===== src/rtl/bus_sync_pkg.sv =====
// Shared definitions for the bus MUX synchronizer transmitter/receiver pair.
package bus_sync_pkg;

   localparam int unsigned DEFAULT_NUM_STAGES = 2;

   typedef enum logic [2:0] {
      IDLE    = 3'd0,
      SETUP   = 3'd1,
      REQ     = 3'd2,
      RELEASE = 3'd3,
      GAP     = 3'd4
   } state_e;

endpackage


===== src/rtl/bus_sync_ack_ff.sv =====
// Single-bit multi-flop synchronizer for the destination acknowledge.
module bus_sync_ack_ff
   import bus_sync_pkg::*;
#(
   parameter int unsigned NUM_STAGES = DEFAULT_NUM_STAGES
) (
   input  logic clk,
   input  logic rst,
   input  logic d,
   output logic q
);

   logic [NUM_STAGES-1:0] chain;

   always_ff @(posedge clk or negedge rst) begin
      if (!rst) chain <= '0;
      else      chain <= {chain[NUM_STAGES-2:0], d};
   end

   assign q = chain[NUM_STAGES-1];

endmodule


===== src/rtl/bus_mux_sync_tx.sv =====
// Source-side transmitter: holds a word on tx_bus and runs a 4-phase
// enable/ack handshake against the destination, with optional ack timeout.
module bus_mux_sync_tx
   import bus_sync_pkg::*;
#(
   parameter int unsigned BUS_WIDTH      = 8,
   parameter int unsigned NUM_STAGES     = DEFAULT_NUM_STAGES,
   parameter int unsigned GAP_CYCLES     = 2,
   parameter int unsigned TIMEOUT_CYCLES = 0,
   parameter int unsigned CNT_WIDTH      = 16
) (
   input  logic                 clk,
   input  logic                 rst,
   input  logic [BUS_WIDTH-1:0] in_data,
   input  logic                 in_valid,
   output logic                 in_ready,
   output logic [BUS_WIDTH-1:0] tx_bus,
   output logic                 tx_enable,
   input  logic                 ack_async,
   output logic                 done,
   output logic                 err,
   input  logic                 clr_err
);

   localparam logic [CNT_WIDTH-1:0] GAP_LAST = CNT_WIDTH'(GAP_CYCLES - 1);
   localparam logic [CNT_WIDTH-1:0] TO_LAST  =
      (TIMEOUT_CYCLES == 0) ? '0 : CNT_WIDTH'(TIMEOUT_CYCLES - 1);
   localparam bit TO_ENABLE = (TIMEOUT_CYCLES != 0);

   state_e               state;
   logic [CNT_WIDTH-1:0] cnt;
   logic [CNT_WIDTH-1:0] cnt_inc;
   logic                 ack_sync;
   logic                 armed;

   bus_sync_ack_ff #(
      .NUM_STAGES (NUM_STAGES)
   ) u_ack_ff (
      .clk (clk),
      .rst (rst),
      .d   (ack_async),
      .q   (ack_sync)
   );

   // Saturating increment so a long wait never wraps back into a match.
   assign cnt_inc = (cnt == '1) ? cnt : cnt + CNT_WIDTH'(1);

   // armed keeps in_ready low until the first edge after reset release.
   assign in_ready = armed && (state == IDLE);

   always_ff @(posedge clk or negedge rst) begin
      if (!rst) begin
         state     <= IDLE;
         cnt       <= '0;
         tx_bus    <= '0;
         tx_enable <= 1'b0;
         done      <= 1'b0;
         err       <= 1'b0;
         armed     <= 1'b0;
      end else begin
         armed <= 1'b1;
         done  <= 1'b0;
         // A timeout set below overrides a same-cycle clear.
         if (clr_err) err <= 1'b0;

         case (state)
            IDLE: begin
               if (in_valid && in_ready) begin
                  tx_bus <= in_data;
                  state  <= SETUP;
               end
            end
            SETUP: begin
               tx_enable <= 1'b1;
               cnt       <= '0;
               state     <= REQ;
            end
            REQ: begin
               cnt <= cnt_inc;
               if (ack_sync) begin
                  tx_enable <= 1'b0;
                  state     <= RELEASE;
               end else if (TO_ENABLE && (cnt == TO_LAST)) begin
                  err       <= 1'b1;
                  tx_enable <= 1'b0;
                  cnt       <= '0;
                  state     <= GAP;
               end
            end
            RELEASE: begin
               if (!ack_sync) begin
                  done  <= 1'b1;
                  cnt   <= '0;
                  state <= GAP;
               end
            end
            GAP: begin
               cnt <= cnt_inc;
               if (cnt == GAP_LAST) state <= IDLE;
            end
            default: begin
               tx_enable <= 1'b0;
               state     <= IDLE;
            end
         endcase
      end
   end

endmodule


===== config.mk =====
export PLATFORM = ihp-sg13g2
export DESIGN_NAME = bus_mux_sync_tx
export DESIGN_NICKNAME = d
export VERILOG_FILES = /design/src/rtl/bus_sync_pkg.sv /design/src/rtl/bus_sync_ack_ff.sv /design/src/rtl/bus_mux_sync_tx.sv
export SDC_FILE = /design/constraint.sdc
export NUM_CORES = 1
export LEC_CHECK = 0
export BUFFER_PORTS_ARGS = -buffer_cell sg13g2_buf_4
export CORE_MARGIN = 35
export CORE_UTILIZATION = 50
export DETAILED_ROUTE_END_ITERATION = 16
export PLACE_DENSITY = 0.76
export SETUP_SLACK_MARGIN = 0.5
export SYNTH_ARGS = -nofsm -noshare
export SYNTH_HDL_FRONTEND = slang
export SYNTH_HIERARCHICAL = 1
export SYNTH_SLANG_ARGS = --single-unit

===== constraint.sdc =====
create_clock -name clk -period 1.2 [get_ports clk]
set_input_delay 0.18 -clock clk [delete_from_list [all_inputs] [get_ports clk]]
set_output_delay 0.18 -clock clk [all_outputs]
set_load 0.02 [all_outputs]

* Yosys cells after proc, flatten, opt, wreduce, memory -nomap -nowiden
Cells that the tools add are included.
** Operators by class
- Bitwise gates (word level) :: 1
- Reductions and logical operators :: 10
- Equal/unequal tests :: 11
- $add $sub $neg :: 1
- Multiplexer cells :: 12
** Operators with widths (number)
- case mux 16 bit (3 select lines) :: 1
- two-way mux 16 bit :: 2
- adder 16 x 1 -> 16 bit (second input constant) :: 1
- == test 16 x 1 -> 1 bit (second input constant) :: 1
- == test 16 bit (second input constant) :: 1
- case mux 3 bit (5 select lines) :: 1
- two-way mux 3 bit :: 4
- == test 3 x 2 -> 1 bit (second input constant) :: 2
- inequality test 2 bit (second input constant) :: 3
- inequality test 2 x 1 -> 1 bit (second input constant) :: 2
- AND reduction 2 bit :: 2
- AND reduction 4 bit :: 1
- == test 3 x 1 -> 1 bit (second input constant) :: 1
- == test 3 bit (second input constant) :: 1
- zero test 3 bit :: 1
- two-way mux 1 bit :: 3
- case mux 1 bit (3 select lines) :: 1
- AND reduction 3 bit :: 1
- nonzero test 3 bit :: 1
- OR reduction 3 bit :: 1
- logical AND 1 bit :: 2
- OR reduction 2 bit :: 1
- inverter 1 bit :: 1
** Storage, ports and cells
- Word-level logic and storage cells :: 42
- Input port bits :: 13
- Bits in registers :: 32
- Output and inout port bits :: 12

* Depth between registers and ports, before layout
Gate-level depths: netlist of the first run.
- Word-level depth :: 5
- Gate-level depth with buffers :: 7
- Mapped depth without buffers :: 5

* Modules after synthesis
The synthesis of the first run kept the hierarchy.
** Modules (own cells, without submodules)
- bus_mux_sync_tx :: area an instance 2826.8 µm², instances 1, cells an instance 161, sequential area each 1469.7 µm²
- bus_sync_ack_ff :: area an instance 98.0 µm², instances 1, cells an instance 2, sequential area each 98.0 µm²

* Worst setup path after synthesis of the first run
No wires, ideal clock.
- Path type :: register to register
- Start :: register state[0]
- End :: register tx_bus[0]
- Clock period less this slack :: 1.120 ns
- Path buffers :: 1
- Slack :: 0.080 ns
- Stages on the path, launching flop included :: 7
- Data required time :: 1.081 ns
- Data arrival time :: 1.001 ns
- Library setup time :: 0.119 ns
- Cells stage by stage :: dfrbpq_1 buf_4 nor2_1 nand2_1 nor2_1 nand2_2 mux2_1
** Between the ends
- Longest elaborated chain between the ends :: 4
** RTL lines
- start: declaration :: RTL line bus_mux_sync_tx.sv:30 : state_e state;
- start signal: assignment :: RTL line bus_mux_sync_tx.sv:53 : state <= IDLE;
- start signal: assignment :: RTL line bus_mux_sync_tx.sv:70 : state <= SETUP;
- start signal: assignment :: RTL line bus_mux_sync_tx.sv:76 : state <= REQ;
- zero test 3 bit :: RTL line bus_mux_sync_tx.sv:49 : assign in_ready = armed && (state == IDLE);
- logical AND 1 bit :: RTL line bus_mux_sync_tx.sv:49
- via in_ready :: RTL line bus_mux_sync_tx.sv:16 : output logic in_ready,
- logical AND 1 bit :: RTL line bus_mux_sync_tx.sv:68 : if (in_valid && in_ready) begin
- AND reduction 2 bit (no source line)
- end signal: assignment :: RTL line bus_mux_sync_tx.sv:69 : tx_bus <= in_data;
- end: declaration :: RTL line bus_mux_sync_tx.sv:17 : output logic [BUS_WIDTH-1:0] tx_bus,
The timed path passes the listed nets, and every way through them passes these cells.
A chain may end at the register's enable or synchronous reset.

* Worst setup path after layout of the first run
- Start :: register cnt[5]
- End :: register cnt[13]
** Between the ends
- Longest elaborated chain between the ends :: 3
- Elaborated cells on any way between the ends :: 6
- Those cells by class :: add/sub (1); eq/ne (2); mux (2); reduce/logical (1)
** RTL lines
- start: declaration :: RTL line bus_mux_sync_tx.sv:31 : logic [CNT_WIDTH-1:0] cnt;
- start signal: assignment :: RTL line bus_mux_sync_tx.sv:79 : cnt <= cnt_inc;
- start signal: assignment :: RTL line bus_mux_sync_tx.sv:98 : cnt <= cnt_inc;
- adder 16 x 1 -> 16 bit or == test 16 bit (tied branches) :: RTL line bus_mux_sync_tx.sv:46 : assign cnt_inc = (cnt == '1) ? cnt : cnt + CNT_WIDTH'(1);
- two-way mux 16 bit or inequality test 2 bit (tied branches)
- case mux 16 bit (3 select lines) or AND reduction 3 bit (tied branches)
Several ways; a longest one is shown, not always the timed one. The select of a mux whose other input is x is not followed.

==> metrics.txt, run 1 <==
status=finished clean; vias in the first global route=1,442; P per Cell Area=1050 mW/mm2; Final TNS setup=0 ns; worst-path maximum fanout=3; HP Class=in2reg; Critical path origin=cnt[5]; worst path required time=1.31 ns; cell count after synthesis=163; CTS tree=done; Worst Path Arrival=1.28 ns; reg-to-reg critical path startpoint=cnt[5]; slowest stage cell, crit path=dfrbpq_2; Hold Path Depth=1; worst-path cell chain=nand4_1, buf_1, or3_1, buf_2, o21ai_1, a21oi_1, or2_1; Worst Setup End Kind=flip-flop; Non-Filler Instances=242; r2r worst-path depth=7; delay of the slowest cell on the worst path=0.19 ns; worst skew pair latency=0.22 ns; syn nets=176; initial drt markers=121; count of final setup violators=0; initial antenna violation count=0; relative slew slack=90.2%; core area=0.00548 mm2; drc violations=0; final WL=6660 um; average size of a mapped cell=17.9 um2; Slew @ Worst Pin=0.245 ns; reg-to-reg endpoint=cnt[13]; synthesized area=0.00292 mm2; Final Core Density=74.3%; area leader, netlist=dfrbpq_1; top-level port count=25; Clock Skew=0.00359 ns; global-route wire length before repair=9470 um; max-fanout violation count=0; Slew Limit Fails=0; Die Y=146 um; htree depth=3; r2r setup slk=0.02 ns; first-pass iteration count of the detailed router=4; # diodes=0; CTS Hold Buffers Added=0; Startpoint Class=flip-flop; post-layout min period=1.18 ns; Starting Density=53.4%; Syn-to-layout area delta=39.2%; Final Hold Fails=0; sequential-to-total area share from yosys stat=53.6%; DIE WIDTH=146 um; Nets=250; Synth area leaders=dfrbpq_1, mux2_1, a21o_1, nand2_1, nor4_1; Overflow after GRT=0; RSZ-0062 raised after global routing=yes; vias=1,553; clock input transition at the sequential cells of the worst setup and hold paths=0.04 ns; post-DR vias/cell=6.42; Yosys top cell area share=53.6%; placer congestion estimate=0.523; FILL cells=223; row cnt=19; Unique masters post-synth=31; HPWL Detailed=4220 um; synthesis-stage register bit count=32; crit path to=cnt[13]; period utilisation layout=97.9%; GR Util All Layers=3.96%; Die ar.=0.0215 mm2; Worst VDD drop=8290 uV; fmax=0.851 GHz; largest net degree at the start of global routing=9; Max Cap Viol=0; Routed WL per cell=27.5 um; CTS buffer count=9; placed cells=195; layout cell share with drive strength beyond 1=40.5%; Max Root-Sink Buffers=2; Syn. warnings=4; Static Leak=0.124 uW; Final ANT Viol Nets=0; root buffer cell=buf_4; WS Path Type=reg2reg; Buffers on Ports=22; Tapcells=0; clock sinks=32
==> layout by cell type (no fill, tap or decap), types with 2 or more instances in the layout <==
cell	synthesis	layout
a21o_1	10	10
a21oi_1	7	7
a22oi_1	2	2
and2_1	2	2
buf_1	2	35
buf_2	3	13
buf_4	3	22
buf_8	0	17
dfrbpq_1	32	8
dfrbpq_2	0	24
inv_1	4	4
mux2_1	9	9
nand2_1	17	11
nand2_2	1	7
nand2b_1	7	6
nand3_1	8	8
nand4_1	3	3
nor2_1	5	2
nor2_2	0	3
nor3_1	5	3
nor3_2	0	2
nor4_1	11	7
nor4_2	2	6
o21ai_1	13	13
or2_1	5	5
or3_1	3	3
==> metrics by stage <==
| step | hold WS [ns] | setup slack (ns) | power, uW | cell area, um2 |
|---|---|---|---|---|
| 2_1_floorplan | 0.184 | 0.137 | 2750 | 3000 |
| 6_report | 0.0437 | 0.0247 | 4270 | 4070 |
| 3_5_place_dp | 0.186 | -0.0381 | 3080 | 3320 |
| 4_1_cts | 0.0359 | 0.122 | 4040 | 3870 |
| 3_3_place_gp | 0.185 | 0.0538 | 3030 | 3320 |
| 5_1_grt | 0.0239 | -0.00480 | 4440 | 4070 |
==> how the worst min path moves through the flow <==
stage                                  from           endpoint  slack (ns)
after detailed placement  u_ack_ff/chain[0]  u_ack_ff/chain[1]        0.19
after global routing              ack_async  u_ack_ff/chain[0]        0.02
after floorplan           u_ack_ff/chain[0]  u_ack_ff/chain[1]        0.18
after CTS                         ack_async  u_ack_ff/chain[0]        0.04
final                             ack_async  u_ack_ff/chain[0]        0.04
after global placement    u_ack_ff/chain[0]  u_ack_ff/chain[1]        0.18
==> power by group <==
group / internal (uW) / switching [uW]
Clock: 339 / 255
Combinational: 933 / 748
Sequential: 1840 / 152
==> worst max-delay path: cells and delay by family (launching register included) <==
| kind | cells | cell delay, ns |
|---|---|---|
| AO/OA/AOI/OAI | 2 | 0.26 |
| buffers and inverters | 2 | 0.20 |
| flip-flops | 1 | 0.19 |
| AND/OR/NAND/NOR | 3 | 0.41 |
==> area by class of cell <==
| type | instances | area (um2) | share of cell area [%] |
|---|---|---|---|
| Clock buffer | 16 | 181 | 4.46 |
| Inverter | 4 | 21.8 | 0.535 |
| Multi-Input combinational cell | 117 | 1330 | 32.7 |
| Sequential cell | 32 | 1610 | 39.6 |
| Tie cell | 2 | 14.5 | 0.357 |
| Timing Repair Buffer | 71 | 911 | 22.4 |
==> cell families after synthesis <==
group / count (synthesis) / synth area share, %
compound gates: 34 / 12.3
xor+xnor: 1 / 0.496
buf+inv: 12 / 3.66
flops: 32 / 53.6
mux: 9 / 5.58
other cells: 2 / 0.496
simple gates: 73 / 23.9
==> per-layer routing <==
layer | share of wire, % | global-route usage (%) | vias up | wire, um
Metal1 | - | - | 762 | -
Metal2 | 50 | 10.2 | 696 | 3360
Metal5 | 0 | 0 | - | 0
Metal3 | 42 | 6.09 | 95 | 2800
Metal4 | 7.4 | 0 | 0 | 496
==> timing repair <==
item                                    in CTS  in global routing
endpoints found under the setup margin      37                 40
pin swaps                                   12                 17
setup buffers                               23                  8
resized for setup                           38                 22
==> synthesized netlist by cell type (all sizes together) <==
cell type  number
nor2            5
and2            2
dfrbpq         32
nand2          18
a21o           11
a22oi           2
or2             5
nand4           3
nor4           13
nor2b           2
and4            1
o21ai          13
inv             4
or3             3
xnor2           1
nor3            5
tiehi           1
buf             8
tielo           1
nand2b          7
nand3           8
mux2            9
a21oi           8
and3            1
==> state kept, by name, indices dropped and copies added, names as in the netlist <==
name	count
tx_enable	1
u_ack_ff/chain	2
tx_bus	8
state	3
armed	1
done	1
cnt	16
No activity file was read; power rests on OpenSTA's default activity.
==> run 2: changes to the inputs <==
ABC_AREA = 1   (was not set)
PLACE_DENSITY = 0.75   (was 0.76)
==> run 2 against run 1 <==
The flow now finishes with violations (setup timing); clock skew rose by 0.0072 ns; synthesized cell count rose by 23%; die area rose by 2.2%; sequential share of layout area fell by 2.0 points; critical path depth rose by 5; total power rose by 1.8%; final area rose by 4.5%; sequential cell count did not move; critical endpoint is now cnt[8]; combinational power rose by 5%; area after synthesis rose by 4.2%; clock power rose by 1%.
==> metrics.txt, run 2 <==
Worst Setup End Kind=flip-flop; placer congestion estimate=0.481; # diodes=0; layout cell share with drive strength beyond 1=35.9%; clock sinks=32; synthesized area=0.00305 mm2; largest net degree at the start of global routing=9; count of final setup violators=16; Nets=299; Static Leak=0.123 uW; synthesis-stage register bit count=32; syn nets=213; core area=0.00558 mm2; Crit path max-delay family=simple AND/OR/NAND/NOR gates; Syn. warnings=4; most common cell in the netlist=nand2_1; Unique masters post-synth=24; vias=1,708; Die Y=148 um; Final ANT Viol Nets=0; htree depth=3; Synth area leaders=dfrbpq_1, nand2_1, nor2_1, nand3_1, mux2_1; Routed WL per cell=25.1 um; global-route wire length before repair=10,500 um; failing checks=setup timing; reg-to-reg endpoint=cnt[8]; worst-path maximum fanout=7; P per Cell Area=1020 mW/mm2; Tapcells=0; WL Metal2=3990 um; final WL=7280 um; relative slew slack=90.4%; Largest register FFs=16; fmax=0.657 GHz; WS Path Type=reg2reg; Yosys top cell area share=51.5%; top-level port count=25; worst path required time=1.30 ns; top cells by count, synth=nand2_1, dfrbpq_1, nor2_1, inv_1, nand3_1; WL Metal4=633 um; first-pass iteration count of the detailed router=4; Max Root-Sink Buffers=2; Worst VDD drop=8190 uV; Worst Path Arrival=1.62 ns; drc violations=0; Overflow after GRT=0; Clock Skew=0.0108 ns; max-fanout violation count=0; Slew @ Worst Pin=0.242 ns; worst skew pair latency=0.22 ns; RSZ-0062 raised after global routing=yes; most common cell after layout, fill and taps aside=buf_1; HPWL Detailed=4930 um; sequential-to-total area share from yosys stat=51.5%; Top Registers=cnt (16), tx_bus (8), state (3); Final TNS setup=-4.90 ns; HP Class=in2reg; DIE WIDTH=148 um; Die ar.=0.0219 mm2; most frequent cells in the layout=buf_1, nand2_1, nand2_2; Hold Path Depth=1; Buffers on Ports=22; r2r setup slk=-0.32 ns; GR Util All Layers=4.28%; Post-synth top flop=dfrbpq_1; period utilisation layout=127%; row cnt=19; status=finished, violations left; Starting Density=54.5%; Buf+Inv Stages, Crit Path=3; WHS=0.0472 ns; worst hold path startpoint=ack_async; Hold EP=u_ack_ff/chain[0]; delay of the slowest cell on the worst path=0.19 ns; post-DR vias/cell=5.89; CTS Hold Buffers Added=0; root buffer cell=buf_4; initial drt markers=110; area leader, netlist=dfrbpq_1; Max Cap Viol=0; CP dominant cell by count=nor3_2; Final Core Density=76.2%; reg-to-reg critical path startpoint=cnt[1]; slowest stage cell, crit path=dfrbpq_2; clock input transition at the sequential cells of the worst setup and hold paths=0.04 ns; CTS buffer count=9; most flop-heavy register=cnt; average size of a mapped cell=15.2 um2; final worst slack=-0.322 ns; Slew Limit Fails=0; vias in the first global route=1,591; post-layout min period=1.52 ns; Syn-to-layout area delta=39.7%; CTS tree=done; cell count after synthesis=200; worst-path cell chain=nand2_2, nor3_2, nand4_1, nor3_2, nand4_1, buf_2, nor3_2, nand3_1, buf_2, buf_8, nand3_1, nand2_1; r2r worst-path depth=12; DR WL Metal3=2660 um; FILL cells=222; Final Hold Fails=0; Startpoint Class=flip-flop; initial antenna violation count=0
## run 2: changes by cell type after synthesis, sizes merged, moves of 9 or more
cell and delta:
a21o -11, inv +19, nand2 +30, nand3 +11, nor2 +22, nor3 +11
nor4 -9, o21ai -10
## run 2: worst max-delay path by stage
stage | depth (start not counted) | end | startpoint
global route | 12 | cnt[8] | cnt[1]
global placement | 12 | cnt[14] | cnt[1]
floorplan | 12 | cnt[5] | cnt[0]
CTS | 11 | cnt[8] | cnt[1]
detailed placement | 11 | cnt[8] | cnt[1]
finish | 12 | cnt[8] | cnt[1]
## run 2: through the flow
step / power (uW) / setup WS (ns) / cell area, um2 / cells
finish: 4350 / -0.322 / 4250 / 290
global route: 4530 / -0.464 / 4250 / 290
CTS: 4130 / -0.281 / 4060 / 278
detailed placement: 3280 / -0.267 / 3640 / 253
global placement: 3230 / -0.179 / 3640 / 253
floorplan: 2740 / -0.255 / 3110 / 200
## run 2: layer usage
metal / vias to the layer above / part of all wire [%] / global-route usage [%]
Metal1: 849 / - / -
Metal2: 749 / 55 / 11.7
Metal3: 110 / 36 / 6.02
Metal4: 0 / 8.7 / 0
Metal5: - / 0 / 0
## run 2: cell families after synthesis
family,synth area share (%)
other,0.476
muxes,4.76
DFF,51.5
buffers and inverters,6.61
AOI/OAI and AO/OA,2.32
and+or+nand+nor,34.4
## run 2: final cells by class
type,instances,area [um2],area share (%)
Sequential cell,32,1600,37.6
Multi-Input combinational cell,136,1360,32.0
Timing Repair Buffer,82,976,22.9
Clock buffer,15,174,4.09
Inverter,23,129,3.03
Tie cell,2,14.5,0.341
## run 2: report_power, final
| group | internal (uW) | switching, uW | total (uW) |
|---|---|---|---|
| clock network | 330 | 269 | 600 |
| logic | 891 | 882 | 1770 |
| registers | 1850 | 125 | 1970 |
| total | 3070 | 1280 | 4350 |
## run 2: repair_timing
| action | 4_1_cts | 5_1_grt |
|---|---|---|
| setup endpoints to repair | 38 | 40 |
| pin swaps | 3 | 8 |
| setup buffers | 10 | 12 |
| gates resized for setup | 32 | 22 |
